$ cat src/rtl/fix_msg_delim_detect.sv
// FIX framing stage: writes every accepted byte into the message buffer at a
// wrapping pointer, detects "8=" message starts and "<SOH>10=ddd<SOH>" tails,
// verifies the checksum and emits start/end pulses with buffer addresses.
module fix_msg_delim_detect #(
    parameter int DATA_WIDTH = 5,
    parameter int MAX_LEN    = 31   // must be <= 2**DATA_WIDTH-1
) (
    input  logic                  clk,
    input  logic                  rst,
    input  logic                  valid_i,
    input  logic [7:0]            data_i,
    output logic                  ready_o,
    input  logic                  full_i,
    output logic                  wr_en_o,
    output logic [DATA_WIDTH-1:0] wr_addr_o,
    output logic [7:0]            wr_data_o,
    output logic                  start_message_o,
    output logic [DATA_WIDTH-1:0] start_addr_o,
    output logic                  end_message_o,
    output logic [DATA_WIDTH-1:0] end_addr_o,
    output logic                  err_o
);

    localparam int LEN_W = $clog2(MAX_LEN + 2);   // holds MAX_LEN+1
    localparam logic [LEN_W-1:0]      MAX_LEN_L = LEN_W'(MAX_LEN);
    localparam logic [LEN_W-1:0]      LEN_ONE   = LEN_W'(1);
    localparam logic [DATA_WIDTH-1:0] PTR_ONE   = DATA_WIDTH'(1);

    localparam logic [7:0] SOH    = 8'h01;
    localparam logic [7:0] CH_8   = 8'h38;
    localparam logic [7:0] CH_EQ  = 8'h3D;
    localparam logic [7:0] CH_1   = 8'h31;
    localparam logic [7:0] CH_0   = 8'h30;
    localparam logic [7:0] CH_9   = 8'h39;

    typedef enum logic [2:0] {
        S_IDLE,
        S_SAW8,
        S_BODY,
        S_TAG1,
        S_TAG0,
        S_TEQ,
        S_CK,
        S_CKSOH
    } state_t;

    // Registered state
    state_t                r_state;
    logic [DATA_WIDTH-1:0] r_ptr;
    logic [DATA_WIDTH-1:0] r_start_ptr;
    logic [7:0]            r_sum;
    logic [7:0]            r_snap;
    logic [LEN_W-1:0]      r_len;
    logic [9:0]            r_val;
    logic [1:0]            r_dcnt;

    // Registered outputs
    logic                  r_wr_en;
    logic [DATA_WIDTH-1:0] r_wr_addr;
    logic [7:0]            r_wr_data;
    logic                  r_start_msg;
    logic [DATA_WIDTH-1:0] r_start_addr;
    logic                  r_end_msg;
    logic [DATA_WIDTH-1:0] r_end_addr;
    logic                  r_err;

    // Next-state wires
    state_t                w_nxt_state;
    logic [DATA_WIDTH-1:0] w_nxt_start_ptr;
    logic [7:0]            w_nxt_sum;
    logic [7:0]            w_nxt_snap;
    logic [LEN_W-1:0]      w_nxt_len;
    logic [9:0]            w_nxt_val;
    logic [1:0]            w_nxt_dcnt;
    logic                  w_start_pls;
    logic                  w_end_pls;
    logic                  w_err;

    logic                  w_acc;
    logic                  w_is_digit;
    logic [7:0]            w_sum_inc;
    logic [LEN_W-1:0]      w_len_inc;
    logic [9:0]            w_val_acc;

    assign ready_o    = ~full_i;
    assign w_acc      = valid_i & ~full_i;
    assign w_is_digit = (data_i >= CH_0) && (data_i <= CH_9);
    assign w_sum_inc  = r_sum + data_i;
    assign w_len_inc  = r_len + LEN_ONE;
    assign w_val_acc  = (r_val * 10'd10) + {6'd0, data_i[3:0]};

    assign wr_en_o         = r_wr_en;
    assign wr_addr_o       = r_wr_addr;
    assign wr_data_o       = r_wr_data;
    assign start_message_o = r_start_msg;
    assign start_addr_o    = r_start_addr;
    assign end_message_o   = r_end_msg;
    assign end_addr_o      = r_end_addr;
    assign err_o           = r_err;

    // Framing FSM: next state, running sum/length/checksum and event pulses
    always_comb begin
        w_nxt_state     = r_state;
        w_nxt_start_ptr = r_start_ptr;
        w_nxt_sum       = r_sum;
        w_nxt_snap      = r_snap;
        w_nxt_len       = r_len;
        w_nxt_val       = r_val;
        w_nxt_dcnt      = r_dcnt;
        w_start_pls     = 1'b0;
        w_end_pls       = 1'b0;
        w_err           = 1'b0;

        if (w_acc) begin
            case (r_state)
                S_IDLE: begin
                    if (data_i == CH_8) begin
                        w_nxt_state     = S_SAW8;
                        w_nxt_start_ptr = r_ptr;
                        w_nxt_sum       = data_i;
                        w_nxt_len       = LEN_ONE;
                    end
                end

                S_SAW8: begin
                    if (data_i == CH_EQ) begin
                        w_nxt_state = S_BODY;
                        w_start_pls = 1'b1;
                        w_nxt_sum   = w_sum_inc;
                        w_nxt_len   = w_len_inc;
                    end else if (data_i == CH_8) begin
                        // "88=": the second '8' is the real start
                        w_nxt_state     = S_SAW8;
                        w_nxt_start_ptr = r_ptr;
                        w_nxt_sum       = data_i;
                        w_nxt_len       = LEN_ONE;
                    end else begin
                        w_nxt_state = S_IDLE;
                    end
                end

                default: begin
                    // Inside a framed message: every byte counts toward sum and length
                    w_nxt_sum = w_sum_inc;
                    w_nxt_len = w_len_inc;
                    if (w_len_inc > MAX_LEN_L) begin
                        // Overlength wins over any tail progress
                        w_end_pls   = 1'b1;
                        w_err       = 1'b1;
                        w_nxt_state = S_IDLE;
                    end else begin
                        case (r_state)
                            S_BODY: begin
                                if (data_i == SOH) begin
                                    w_nxt_state = S_TAG1;
                                    w_nxt_snap  = w_sum_inc;
                                end
                            end
                            S_TAG1: begin
                                if (data_i == CH_1) begin
                                    w_nxt_state = S_TAG0;
                                end else if (data_i == SOH) begin
                                    w_nxt_state = S_TAG1;
                                    w_nxt_snap  = w_sum_inc;
                                end else begin
                                    w_nxt_state = S_BODY;
                                end
                            end
                            S_TAG0: begin
                                if (data_i == CH_0) begin
                                    w_nxt_state = S_TEQ;
                                end else if (data_i == SOH) begin
                                    w_nxt_state = S_TAG1;
                                    w_nxt_snap  = w_sum_inc;
                                end else begin
                                    w_nxt_state = S_BODY;
                                end
                            end
                            S_TEQ: begin
                                if (data_i == CH_EQ) begin
                                    w_nxt_state = S_CK;
                                    w_nxt_val   = 10'd0;
                                    w_nxt_dcnt  = 2'd0;
                                end else if (data_i == SOH) begin
                                    w_nxt_state = S_TAG1;
                                    w_nxt_snap  = w_sum_inc;
                                end else begin
                                    w_nxt_state = S_BODY;
                                end
                            end
                            S_CK: begin
                                if (w_is_digit) begin
                                    w_nxt_val  = w_val_acc;
                                    w_nxt_dcnt = r_dcnt + 2'd1;
                                    if (r_dcnt == 2'd2) begin
                                        w_nxt_state = S_CKSOH;
                                    end
                                end else begin
                                    w_end_pls   = 1'b1;
                                    w_err       = 1'b1;
                                    w_nxt_state = S_IDLE;
                                end
                            end
                            S_CKSOH: begin
                                // 10-bit compare: values above 255 never match
                                w_end_pls   = 1'b1;
                                w_err       = (data_i == SOH) ? (r_val != {2'b00, r_snap}) : 1'b1;
                                w_nxt_state = S_IDLE;
                            end
                            default: begin
                                w_nxt_state = S_IDLE;
                            end
                        endcase
                    end
                end
            endcase
        end
    end

    // State, pointer and registered buffer-write / event outputs
    always_ff @(posedge clk) begin
        if (rst) begin
            r_state      <= S_IDLE;
            r_ptr        <= '0;
            r_start_ptr  <= '0;
            r_sum        <= '0;
            r_snap       <= '0;
            r_len        <= '0;
            r_val        <= '0;
            r_dcnt       <= '0;
            r_wr_en      <= 1'b0;
            r_wr_addr    <= '0;
            r_wr_data    <= '0;
            r_start_msg  <= 1'b0;
            r_start_addr <= '0;
            r_end_msg    <= 1'b0;
            r_end_addr   <= '0;
            r_err        <= 1'b0;
        end else begin
            r_state     <= w_nxt_state;
            r_start_ptr <= w_nxt_start_ptr;
            r_sum       <= w_nxt_sum;
            r_snap      <= w_nxt_snap;
            r_len       <= w_nxt_len;
            r_val       <= w_nxt_val;
            r_dcnt      <= w_nxt_dcnt;
            r_wr_en     <= w_acc;
            r_start_msg <= w_start_pls;
            r_end_msg   <= w_end_pls;
            r_err       <= w_err;
            if (w_acc) begin
                r_wr_addr <= r_ptr;
                r_wr_data <= data_i;
                r_ptr     <= r_ptr + PTR_ONE;
            end
            if (w_start_pls) begin
                r_start_addr <= r_start_ptr;
            end
            if (w_end_pls) begin
                r_end_addr <= r_ptr;
            end
        end
    end

endmodule
$ cat config.mk
export PLATFORM = asap7
export DESIGN_NAME = fix_msg_delim_detect
export DESIGN_NICKNAME = d
export VERILOG_FILES = /design/src/rtl/fix_msg_delim_detect.sv
export SDC_FILE = /design/constraint.sdc
export NUM_CORES = 1
export LEC_CHECK = 0
export BUFFER_PORTS_ARGS = -buffer_cell BUFx2_ASAP7_75t_R
export CORE_ASPECT_RATIO = 0.7
export CORE_MARGIN = 1.2
export CORE_UTILIZATION = 50
export CORNER = BC
export DETAILED_ROUTE_END_ITERATION = 8
export PLACE_DENSITY = 0.82
export SLEW_MARGIN = 5
export SYNTH_ARGS = -nofsm -noshare
export SYNTH_HDL_FRONTEND = slang
export SYNTH_SLANG_ARGS = --single-unit
$ cat constraint.sdc
# times in ps, capacitances in fF
create_clock -name clk -period 330 [get_ports clk]
set_input_delay 0 -clock clk [delete_from_list [all_inputs] [get_ports clk]]
set_output_delay 0 -clock clk [all_outputs]
set_load 0.5 [all_outputs]
Word-level counts from Yosys, hierarchy flattened
Index checks and enable logic that the tools add are counted.
{ "op_classes": {"n_bitwise": 5, "magnitude_cmp": 3, "reduce_logical": 11, "n_eq_ne": 23, "n_mul": 1, "add_sub_neg": 5, "mux": 44} }
{ "ops": {"columns": ["op", "n"], "rows": [
  ["$mux W8", 6],
  ["$eq A8 B6 Y1 const B", 4],
  ["$pmux W8 S4", 1],
  ["$mux W3", 8],
  ["$mux W10", 2],
  ["$pmux W10 S2", 1],
  ["$pmux W8 S2", 1],
  ["$pmux W3 S5", 1],
  ["$ne A2 B2 Y1 const B", 7],
  ["$eq A3 B3 Y1 const B", 4],
  ["$mux W6", 2],
  ["$pmux W6 S2", 1],
  ["$mux W1", 11],
  ["$add A10 B4 Y10", 1],
  ["$mul A10 B3 Y9 const B", 1],
  ["$mux W5", 2],
  ["$ne A10 B8 Y1", 1],
  ["$pmux W5 S2", 1],
  ["$add A8 B8 Y8", 1],
  ["$eq A8 B1 Y1 const B", 1],
  ["$ge A8 B6 Y1 const B", 1],
  ["$le A8 B6 Y1 const B", 1],
  ["$reduce_and A7 Y1", 1],
  ["$add A6 B1 Y6 const B", 1],
  ["other kinds (23)", 31]
]} }
{ "totals": {"ff_bits": 74} }

Logic depth before layout (Yosys ltp)
Gate-level depths: netlist (run 1).
{ "depth": {"ltp_word": 7, "ltp_mapped": 11, "mapped_depth_nobuf": 10} }

Worst setup path after synthesis (run 1)
Ideal clock, no wire load.
{ "synth_timing": {"path_kind": "reg2reg", "start": "reg r_val[5]", "end": "reg r_val[9]", "arrival_time_ps": 281.0, "stages_incl_launch_ff": 11, "setup_ps": 15.1, "period_less_slack_ps": 296.1, "setup_slack_ps": 33.9, "cell_sequence": "DFFHQNx1 > BUFx2 > OR2x2 > INVx1 > FAx1 > INVx1 > AND4x1 > AO32x1 > OR4x1 > AND4x1 > AO211x2"} }
{ "synth_via": {"elab_chain_cells": 4} }
{ "synth_rtl": {"columns": ["element", "line", "text"], "rows": [
  ["start: declaration", "54", "logic [9:0] r_val;"],
  ["start signal: assignment", "245", "r_val <= w_nxt_val;"],
  ["$mul A10 B3 Y9", "90", "assign w_val_acc = (r_val * 10'd10) + {6'd0, data_i[3:0]};"],
  ["$add A10 B4 Y10", "90", null],
  ["$mux W10", "192", "if (w_is_digit) begin"],
  ["$pmux W10 S2", "152", "case (r_state)"]
]} }
Every way passes these cells. The select of a mux whose other input is x is not followed.
A chain may end at the register's enable or synchronous reset.

Worst setup path in the final report (run 1)
{ "layout_timing": {"start": "reg r_val[1]", "end": "reg r_val[8]"} }
The elaborated chain is that of the path after synthesis.

==> summary.md, run 1 <==
| Metric | Value |
|---|---|
| Setup Crit Path Kind | flip-flop to flip-flop |
| Async set-reset flop share out of synthesis | 0% |
| CTS Buffer Depth | 2 |
| Clk_skew | 3.27 ps |
| Synthesized instance count | roughly 540 |
| Reg clk slew, reported paths | 19 ps |
| ANT cells | 0 |
| Mean Syn Cell Area | 0.125 um2 |
| R2R depth | 9 |
| Sequential share of the synthesized area | a little under a third |
| Die X | ~16 um |
| CP cell instances | INVx1, FAx1, OR2x2, FAx1, INVx1, OR4x1, NOR2x1, AND5x1, OR3x1 |
| Post CTS Setup Buffer Count | 0 |
| Level count of the clock H-tree | 3 |
| Via count | around 5000 |
| Worst EP required | ~370 ps |
| Tcrit/Tclk final | 85.7% |
| Final setup fails | 0 |
| Max-slew violation count | 0 |
| Adder-cell share of the synthesized area | 3.45% |
| Slowest cell on crit path | DFFHQNx1 |
| GPL Wtd Cong | between 0.6 and 0.7 |
| Nets | 603 |
| Post-synth top area share | 31.8% |
| Routed wire length | 1.42 mm |
| Rel. slew slack | 66.6% |
| ANT nets after route | 0 |
| Share of layout cells above drive strength 1 | approximately two fifths |
| Filler Cell Count | 642 |
| Top post-synthesis cells by area | DFFHQNx1 32%, OA211x2 7.6%, XNOR2x2 5.7% |
| Post-route DRC violation count | 0 |
| Compound-cell area share of the yosys netlist | 22.3% |
| First-pass GRT wire length | 2.27 mm |
| Syn nets | between 500 and 600 |
| Total CTS buffers | 9 |
| Worst hold endpoint | r_sum[0] |
| TritonCTS Sinks | 74 |
| Leakage | 0.0502 uW |
| Status | complete, no violations |
| P&R area growth vs syn | 9.46% |
| Hold Violations, Final | 0 |
| Fmax | approximately 3500 MHz |
| Unrepaired setup endpoints after global routing | false |
| Starting DRC count in detailed routing | 123 |
| Worst skew pair latency | 48 ps |
| Maximum VDD drop | 4380 uV |
| Worst min-delay path category | input pin to flip-flop |
| Setup TNS | 0 ps |
| Initial core utilization | ~52% |
| Max-cap viol count | 0 |
| CTS Root Cell | BUFx4 |
| Wire length per cell | between 2 and 2.5 um |
| Tot GR Track Use | 8.85% |
| CTS tree | done |
| Commonest non-fill, non-tap cell in the layout | INVx1 |
| Main combinational cell family by area after synthesis | simple AND/OR/NAND/NOR gates |
| # rows | 35 |
| Pin slew with the least headroom to its limit | 107 ps |
| FF-to-FF setup slack | around 47 ps |
| IO Port Bufs | 39 |
| Crit path DAT | about 320 ps |
| Synth area leader | DFFHQNx1 |
| Worst path max stage delay | 43 ps |
| CP Launch Type | flip-flop |
| Yosys warnings | 1 |
| XOR/XNOR share of the synthesized area | 8.26% |
| # IOs | 40 |
| Die area | 199 um2 |
| Flops & latches, synth | 74 |
| Hold Path Origin | data_i[0] |
| Power density cells | between 9000 and 10000 nW/um2 |
| Post-synthesis cell area | 68.0 um2 |
| Final Power | ~700 uW |
| Core ar. | 131 um2 |
| FF-to-FF Start | r_val[1] |
| Reg2reg end | r_val[8] |
| Vias in the first global route | about 4600 |
| Crit. End Element | flip-flop |
| Hold Crit Depth | 4 |
| Die Y | between 10 and 15 um |
| Ys flop type | DFFHQNx1 |
| DR pass1 iterations | 3 |
| Synth cell types | 43 |
| Post-synthesis simple-gate area fraction | 24.9% |
| Largest net degree at the start of global routing | 36 |
| Most frequent cells in the layout | 75 x INVx1, 74 x DFFHQNx1, 60 x BUFx2 |
| Post-DP HPWL | 1.02 mm |
| Post-layout min period | 283 ps |
| Largest fanout on the critical path | 5 |
| Grt ovf | 0 |
| Avg Vias per Cell | approximately 7.7 |
-- power breakdown --
part | switching [uW] | internal [uW] | total, uW
Sequential | 1.60 | 341 | 343
Combinational | 34.8 | 28.2 | 63.1
Clock | 136 | 163 | 299
-- flip-flops by register name, indices dropped and copies added (netlist names) --
name and cells:
r_snap 8, start_message_o 1, r_start_ptr 5, r_dcnt 2
r_len 6, end_addr_o 5, start_addr_o 5, err_o 1
wr_addr_o 5, r_val 10, wr_data_o 8, r_state 3
r_ptr 5, r_sum 8, wr_en_o 1, end_message_o 1
-- worst max path at each step --
stage / startpoint / to / slack, ps / cells after the start
2_1_floorplan: r_val[5] / r_val[9] / 34 / 10
3_3_place_gp: r_val[3] / r_val[8] / 50 / 9
3_5_place_dp: r_val[1] / r_val[8] / 47 / 9
4_1_cts: r_val[1] / r_val[8] / 49 / 9
5_1_grt: r_val[1] / r_val[8] / 37 / 9
6_report: r_val[1] / r_val[8] / 47 / 9
-- cell usage after synthesis (all sizes together) (7+ instances only) --
cell	n
AND2	24
AND3	23
AND4	11
AO21	25
AOI21	11
BUF	37
DFFHQN	74
FA	7
INV	76
MAJ	7
NAND2	38
NOR2	20
OA21	20
OA211	44
OAI22	7
OR2	11
OR3	24
OR4	9
XNOR2	24
XOR2	11
-- layer usage --
layer,GRT usage (%),wire length [um],vias to the layer above,part of all wire [%]
M1,-,-,1923,-
M2,21.9,551,2768,39
M3,16.4,655,331,46
M4,2.94,171,53,12
M5,1.92,40,0,2.8
M6,0,0,0,0
M7,0,0,-,0
-- timing repair --
action                                 in CTS  in global routing
endpoints found under the hold margin      26                  0
hold buffers                               20                  0
gates resized for setup                     0                  0
-- critical path: cells and delay by family, from the launching register on --
kind / cells / cell delay [ps]
adder cells (fa/ha/maj): 2 / 77
buffers and inverters: 2 / 35
flip-flops: 1 / 43
AND/OR/NAND/NOR: 5 / 117
-- layout make-up --
| type | count | area, um2 | area share (%) |
|---|---|---|---|
| clock buffer | 13 | 1.98 | 2.67 |
| clock inverter | 3 | 0.292 | 0.392 |
| inverter | 76 | 3.34 | 4.49 |
| multi-input combinational | 355 | 40.0 | 53.8 |
| sequential | 74 | 21.6 | 29.0 |
| tap | 70 | 2.04 | 2.74 |
| timing repair buffer | 68 | 5.15 | 6.92 |
-- metrics by stage --
stage          setup WS, ps  instances  util (%)  hold slack, ps  instance area (um2)
3_3_place_gp           50.3        623      53.9            30.3                 70.7
2_1_floorplan          33.9        542         -            11.1                 68.0
3_5_place_dp           46.6        623      53.9            30.4                 70.7
4_1_cts                48.7        659      56.7           0.267                 74.4
5_1_grt                36.9        659      56.7           0.169                 74.4
6_report               47.3        659      56.7            1.03                 74.4
-- logic make-up (layout without fill, tap and decap cells) --
family	count (synthesis)	after routing
AND/OR/NAND/NOR	177	177
buffers and inverters	113	160
XOR/XNOR	35	35
AO/OA/AOI/OAI	129	129
flip-flops	74	74
adder cells (fa/ha/maj)	14	14
No activity file was read; power rests on OpenSTA's default activity.
==> inputs of run 2 (changes only) <==
--- a/config.mk
+++ b/config.mk
@@ -6,12 +6,14 @@
 export NUM_CORES = 1
 export LEC_CHECK = 0
 export BUFFER_PORTS_ARGS = -buffer_cell BUFx2_ASAP7_75t_R
+export CELL_PAD_IN_SITES_DETAIL_PLACEMENT = 1
+export CELL_PAD_IN_SITES_GLOBAL_PLACEMENT = 1
 export CORE_ASPECT_RATIO = 0.7
 export CORE_MARGIN = 1.2
-export CORE_UTILIZATION = 50
+export CORE_UTILIZATION = 48
 export CORNER = BC
 export DETAILED_ROUTE_END_ITERATION = 8
-export PLACE_DENSITY = 0.82
+export PLACE_DENSITY = 0.94
 export SLEW_MARGIN = 5
 export SYNTH_ARGS = -nofsm -noshare
 export SYNTH_HDL_FRONTEND = slang
==> summary.md, run 2 (same netlist as run 1, synthesis figures left out) <==
| Metric | Value |
|---|---|
| Status | complete, no violations |
| Tcrit/Tclk final | between 80% and 90% |
| CTS Buffer Depth | 2 |
| Max reg flops | 10 |
| FF-to-FF setup slack | 45 ps |
| Starting DRC count in detailed routing | 188 |
| Avg Vias per Cell | between 7 and 8 |
| Routed length on M2 | 618 um |
| Maximum VDD drop | 3480 uV |
| Via count | 5187 |
| Setup Crit Path Kind | flip-flop to flip-flop |
| Worst EP required | between 300 and 400 ps |
| Final Power | 726 uW |
| Hold Violations, Final | 0 |
| Commonest non-fill, non-tap cell in the layout | INVx1 |
| Level count of the clock H-tree | 3 |
| First-pass GRT wire length | 2.54 mm |
| Initial core utilization | 49.4% |
| DR pass1 iterations | 3 |
| Pin slew with the least headroom to its limit | about 120 ps |
| Die X | about 17 um |
| # rows | 36 |
| DR WL M3 | 771 um |
| Rel. slew slack | 62.4% |
| Routed wire length | roughly 1.6 mm |
| Share of layout cells above drive strength 1 | 40.6% |
| Filler Cell Count | 955 |
| Power density cells | between 9000 and 10000 nW/um2 |
| Non-filler cells, final | 663 |
| # IOs | 40 |
| CTS tree | done |
| Worst min-delay path category | input pin to flip-flop |
| Largest net degree at the start of global routing | 40 |
| Final setup fails | 0 |
| Number of gates resized after CTS | 0 |
| Reg clk slew, reported paths | 21 ps |
| Max-slew violation count | 0 |
| Clk_skew | 4.00 ps |
| Largest fanout on the critical path | 5 |
| Total CTS buffers | 9 |
| Grt ovf | 0 |
| Largest Register | r_val |
| P&R area growth vs syn | 10.2% |
| GPL Wtd Cong | 0.554 |
| Die Y | 12.4 um |
| Vias in the first global route | roughly 5000 |
| CP Launch Type | flip-flop |
| Max-cap viol count | 0 |
| Placed Instances | 624 |
| Highest routed layer | M5 |
| Worst Setup SP | r_val[1] |
| Core ar. | approximately 140 um2 |
| Reg2reg end | r_val[8] |
| Die area | 205 um2 |
| Crit. End Element | flip-flop |
| CP endpoint | r_val[8] |
| Wire length per cell | 2.40 um |
| Most frequent cells in the layout | 75 x INVx1, 74 x DFFHQNx1, 62 x BUFx2 |
| Post-layout min period | 285 ps |
| Nets | around 610 |
| Post-DP HPWL | 1.13 mm |
| Leakage | 0.0504 uW |
| ANT nets after route | 0 |
| Crit path DAT | roughly 330 ps |
| Tot GR Track Use | 9.63% |
| ANT cells | 0 |
| Post-route DRC violation count | 0 |
| Wire length on M4 | 165 um |
| TritonCTS Sinks | 74 |
| Setup TNS | 0 ps |
| IO Port Bufs | 39 |
| FF-to-FF Start | r_val[1] |
| CTS Root Cell | BUFx4 |
| Fmax | between 3000 and 4000 MHz |
| R2R depth | 9 |
| Unrepaired setup endpoints after global routing | false |
| Worst skew pair latency | 50 ps |
## run 2: cell count changes in the layout (fill, tap and decap cells not counted)
cell and change:
BUFx4f -1, CKINVDCx5p33 +1, BUFx6f -1, BUFx12 +1, BUFx2 +2
## run 2: worst max-delay path, cell delays in order (launching register included)
cell,delay (ps)
DFFHQNx1,44
INVx1,24
FAx1,34
OR2x2,25
FAx1,44
INVx1,12
OR4x1,33
NOR2x1,16
AND5x1,32
OR3x1,12
## run 2: how the worst min path moves through the flow
stage              endpoint  cells past startpoint      start
6_report       wr_data_o[6]                      4  data_i[6]
5_1_grt        wr_data_o[6]                      4  data_i[6]
4_1_cts        wr_data_o[6]                      4  data_i[6]
3_5_place_dp   wr_data_o[7]                      2  data_i[7]
3_3_place_gp   wr_data_o[7]                      2  data_i[7]
2_1_floorplan  wr_data_o[6]                      1  data_i[6]
## run 2: per-stage QoR
stage | util (%) | instance area [um2] | setup slack (ps) | hold slack [ps]
floorplan | - | 68.0 | 33.9 | 11.1
global placement | 51.3 | 70.6 | 49.7 | 28.2
detailed placement | 51.3 | 70.6 | 43.6 | 28.6
CTS | 54.5 | 74.9 | 46.3 | 0.953
global route | 54.5 | 74.9 | 34.8 | 0.727
finish | 54.5 | 74.9 | 45.3 | 1.87
## run 2: area by class of cell
type                       count  area [um2]  area share, %
sequential                    74        21.6           28.8
clock inverter                 4       0.612          0.818
timing repair buffer          70        5.22           6.97
tap                           72        2.10           2.80
clock buffer                  12        2.03           2.71
multi-input combinational    355        40.0           53.4
inverter                      76        3.34           4.46
## run 2: metal layers
metal	track usage [%]	vias up
M1	-	1927
M2	21.9	2880
M5	1.79	0
M7	0	-
M3	19.3	344
M6	0	0
M4	3.60	36
## run 2: what timing repair did
action | in CTS | in global routing
hold buffers | 23 | 0
setup buffers | 0 | 0
endpoints found under the hold margin | 26 | 0
## run 2: where the power goes
group	switching, uW	internal [uW]	leakage (uW)
clock network	143	175	0.00215
logic	35.8	28.3	0.0361
registers	1.72	341	0.0122
==> inputs of run 3 (changes only) <==
--- a/config.mk
+++ b/config.mk
@@ -5,15 +5,17 @@
 export SDC_FILE = /design/constraint.sdc
 export NUM_CORES = 1
 export LEC_CHECK = 0
+export ABC_AREA = 1
 export BUFFER_PORTS_ARGS = -buffer_cell BUFx2_ASAP7_75t_R
+export CAP_MARGIN = 40
 export CELL_PAD_IN_SITES_DETAIL_PLACEMENT = 1
 export CELL_PAD_IN_SITES_GLOBAL_PLACEMENT = 1
 export CORE_ASPECT_RATIO = 0.7
 export CORE_MARGIN = 1.2
-export CORE_UTILIZATION = 48
+export CORE_UTILIZATION = 40
 export CORNER = BC
 export DETAILED_ROUTE_END_ITERATION = 8
-export PLACE_DENSITY = 0.94
+export PLACE_DENSITY = 0.83
 export SLEW_MARGIN = 5
 export SYNTH_ARGS = -nofsm -noshare
 export SYNTH_HDL_FRONTEND = slang
==> summary.md, run 3 <==
| Metric | Value |
|---|---|
| Status | complete, no violations |
| Most frequent cells in the layout | 96 x INVx1, 74 x DFFHQNx1, 59 x NAND2x1 |
| Clk_skew | 3.26 ps |
| Initial core utilization | between 40 and 50% |
| Post-DP HPWL | 1.08 mm |
| Rel. slew slack | about 62% |
| Setup Crit Path Kind | flip-flop to flip-flop |
| Post-layout min period | about 290 ps |
| Post-route DRC violation count | 0 |
| Share of layout cells above drive strength 1 | a little over a third |
| Highest routed layer | M5 |
| Top post-synthesis cells by area | DFFHQNx1 31%, AOI21x1 7.5%, NAND2x1 7.3% |
| Seq pwr share | 50.8% |
| Adder-cell share of the synthesized area | 2.59% |
| Vias in the first global route | 4597 |
| Post CTS Setup Buffer Count | 0 |
| CTS tree | done |
| Tcrit/Tclk final | just under 90% |
| ANT cells | 0 |
| XOR/XNOR share of the synthesized area | 8.68% |
| Yosys warnings | 1 |
| Worst min-delay path category | input pin to flip-flop |
| Leakage | 0.0516 uW |
| Async set-reset flop share out of synthesis | 0% |
| Routed wire length | 1.38 mm |
| Die area | 246 um2 |
| Max-cap viol count | 0 |
| Clk pwr share | 39.9% |
| Hold Violations, Final | 0 |
| Max-slew violation count | 0 |
| Footprint of the multi-input gates | approximately 42 um2 |
| Tot GR Track Use | under 10% |
| Dominant cell by count in the synthesized netlist | INVx1 |
| Die X | 18.2 um |
| Setup WS post-layout | 40.1 ps |
| Post-synthesis cell area | 70.2 um2 |
| Synth cell count leaders | 96 x INVx1, 74 x DFFHQNx1, 59 x NAND2x1 |
| Synth area leader | DFFHQNx1 |
| Largest Register | r_val |
| # rows | 40 |
| Register area | 21.6 um2 |
| Core ar. | 170 um2 |
| Post-synthesis simple-gate area fraction | between 20 and 30% |
| DR WL M3 | 653 um |
| First-pass GRT wire length | 2.25 mm |
| NetSw | between 150 and 200 uW |
| Synth cell types | 40 |
| ANT nets after route | 0 |
| Ys flop type | DFFHQNx1 |
| DR pass1 iterations | 4 |
| Largest fanout on the critical path | 7 |
| TritonCTS Sinks | 74 |
| Starting DRC count in detailed routing | 74 |
| Placed cell area | 74.0 um2 |
| Power density cells | 8720 nW/um2 |
| # IOs | 40 |
| Flops & latches, synth | 74 |
| CTS Root Cell | BUFx4 |
| Comb power frac | around a tenth |
| Hold WS | 0.966 ps |
| Maximum VDD drop | ~3300 uV |
| Die Y | 13.5 um |
| Synthesized instance count | 571 |
| Final setup fails | 0 |
| P&R area growth vs syn | 10.1% |
| Fmax | approximately 3400 MHz |
| Wire length on M4 | between 70 and 80 um |
| Wire length per cell | 1.95 um |
| Hold_buf cts | 16 |
| P_int | 489 uW |
| CTS Buffer Depth | 2 |
| Unrepaired setup endpoints after global routing | false |
| Post-synth top area share | 30.7% |
| Pin slew with the least headroom to its limit | 121 ps |
| Crit path DAT | 325 ps |
| Crit. End Element | flip-flop |
| IO Port Bufs | 39 |
| Nets | 640 |
| Sequential share of the synthesized area | between 30 and 40% |
| Pre-CTS setup slack | 44.1 ps |
| Largest net degree at the start of global routing | 31 |
| Avg Vias per Cell | 6.66 |
| Filler Cell Count | 1109 |
| Worst EP required | 365 ps |
| Grt ovf | 0 |
| Via count | 4700 |
| Syn nets | 590 |
| Main combinational cell family by area after synthesis | simple AND/OR/NAND/NOR gates |
| Mean Syn Cell Area | around 0.12 um2 |
| Reg clk slew, reported paths | 21 ps |
| Worst skew pair latency | 48 ps |
| Number of gates resized after CTS | 0 |
| Routed length on M2 | 614 um |
| Setup TNS | 0 ps |
| Total CTS buffers | 9 |
| CP Launch Type | flip-flop |
| GPL Wtd Cong | 0.548 |
| Post-route cell area | 77.3 um2 |
| Compound-cell area share of the yosys netlist | 21.4% |
| Level count of the clock H-tree | 3 |
| Max reg flops | 10 |
| Net Sw Frac | around 27% |
| Commonest non-fill, non-tap cell in the layout | INVx1 |
[run 3: cell count changes in the layout (fill, tap and decap cells not counted), moves of 12 or more]
cell and delta:
OR3x1 -20, NAND2x2 +12, OAI21x1 +23, AOI21x1 +34
INVx1 +21, OA21x2 +17, NAND2x1 +21, NOR2x1 +25
OA211x2 -38
[run 3: per-layer routing]
metal  global-route usage [%]  up-vias
M7                          0        -
M6                          0        0
M5                       1.41        0
M4                       1.62       32
M3                       13.8      171
M2                       17.5     2620
M1                          -     1877
[run 3: power groups by stage]
| stage | combinational, uW | sequential [uW] | clock, uW |
|---|---|---|---|
| floorplan | 44.8 | 356 | 0 |
| global placement | 57.8 | 356 | 0 |
| detailed placement | 58.7 | 356 | 0 |
| CTS | 63.1 | 343 | 272 |
| global route | 65.8 | 343 | 282 |
| finish | 62.8 | 343 | 269 |
[run 3: logic make-up (layout without fill, tap and decap cells)]
| logic type | after synthesis | in the layout |
|---|---|---|
| compound gates | 135 | 135 |
| xor+xnor | 38 | 38 |
| fa+ha+maj | 10 | 10 |
| buf+inv | 125 | 180 |
| flops | 74 | 74 |
| simple gates | 189 | 189 |
[run 3: final cells by class]
| cell class | instances | share of cell area (%) |
|---|---|---|
| Clock buffer | 10 | 1.75 |
| Clock inverter | 6 | 1.11 |
| Inverter | 103 | 6.22 |
| Multi-Input combinational cell | 372 | 54.1 |
| Sequential cell | 74 | 27.9 |
| Tap cell | 80 | 3.02 |
| Timing Repair Buffer | 61 | 5.86 |
[run 3: path summary, 6_finish.rpt]
path | from | end | slack (ps) | cells past startpoint
setup / recovery | r_val[2] | r_val[9] | 40 | 11
hold / removal | valid_i | r_len[1] | 1 | 5
setup reg to reg | r_val[2] | r_val[9] | 40 | 11
hold reg to reg | r_sum[4] | r_sum[4] | 40 | 1
[run 3: stage by stage]
| step | std cells | utilization [%] | power (uW) |
|---|---|---|---|
| final | 706 | 45.4 | 674 |
| after global routing | 706 | 45.4 | 691 |
| after CTS | 706 | 45.4 | 677 |
| after detailed placement | 674 | 43.4 | 415 |
| after global placement | 674 | 43.4 | 414 |
| after floorplan | 571 | - | 401 |
[run 3: critical path, cell delays in order (launching register included)]
cell and delay [ps]:
DFFHQNx1 59, NOR2x1 18, FAx1 25, INVx1 16, NAND2x1 15, FAx1 48
NAND3x1 28, NOR2x1 16, NAND2x1 11, XOR2x2 25, NAND2x1 7, AOI21x1 9
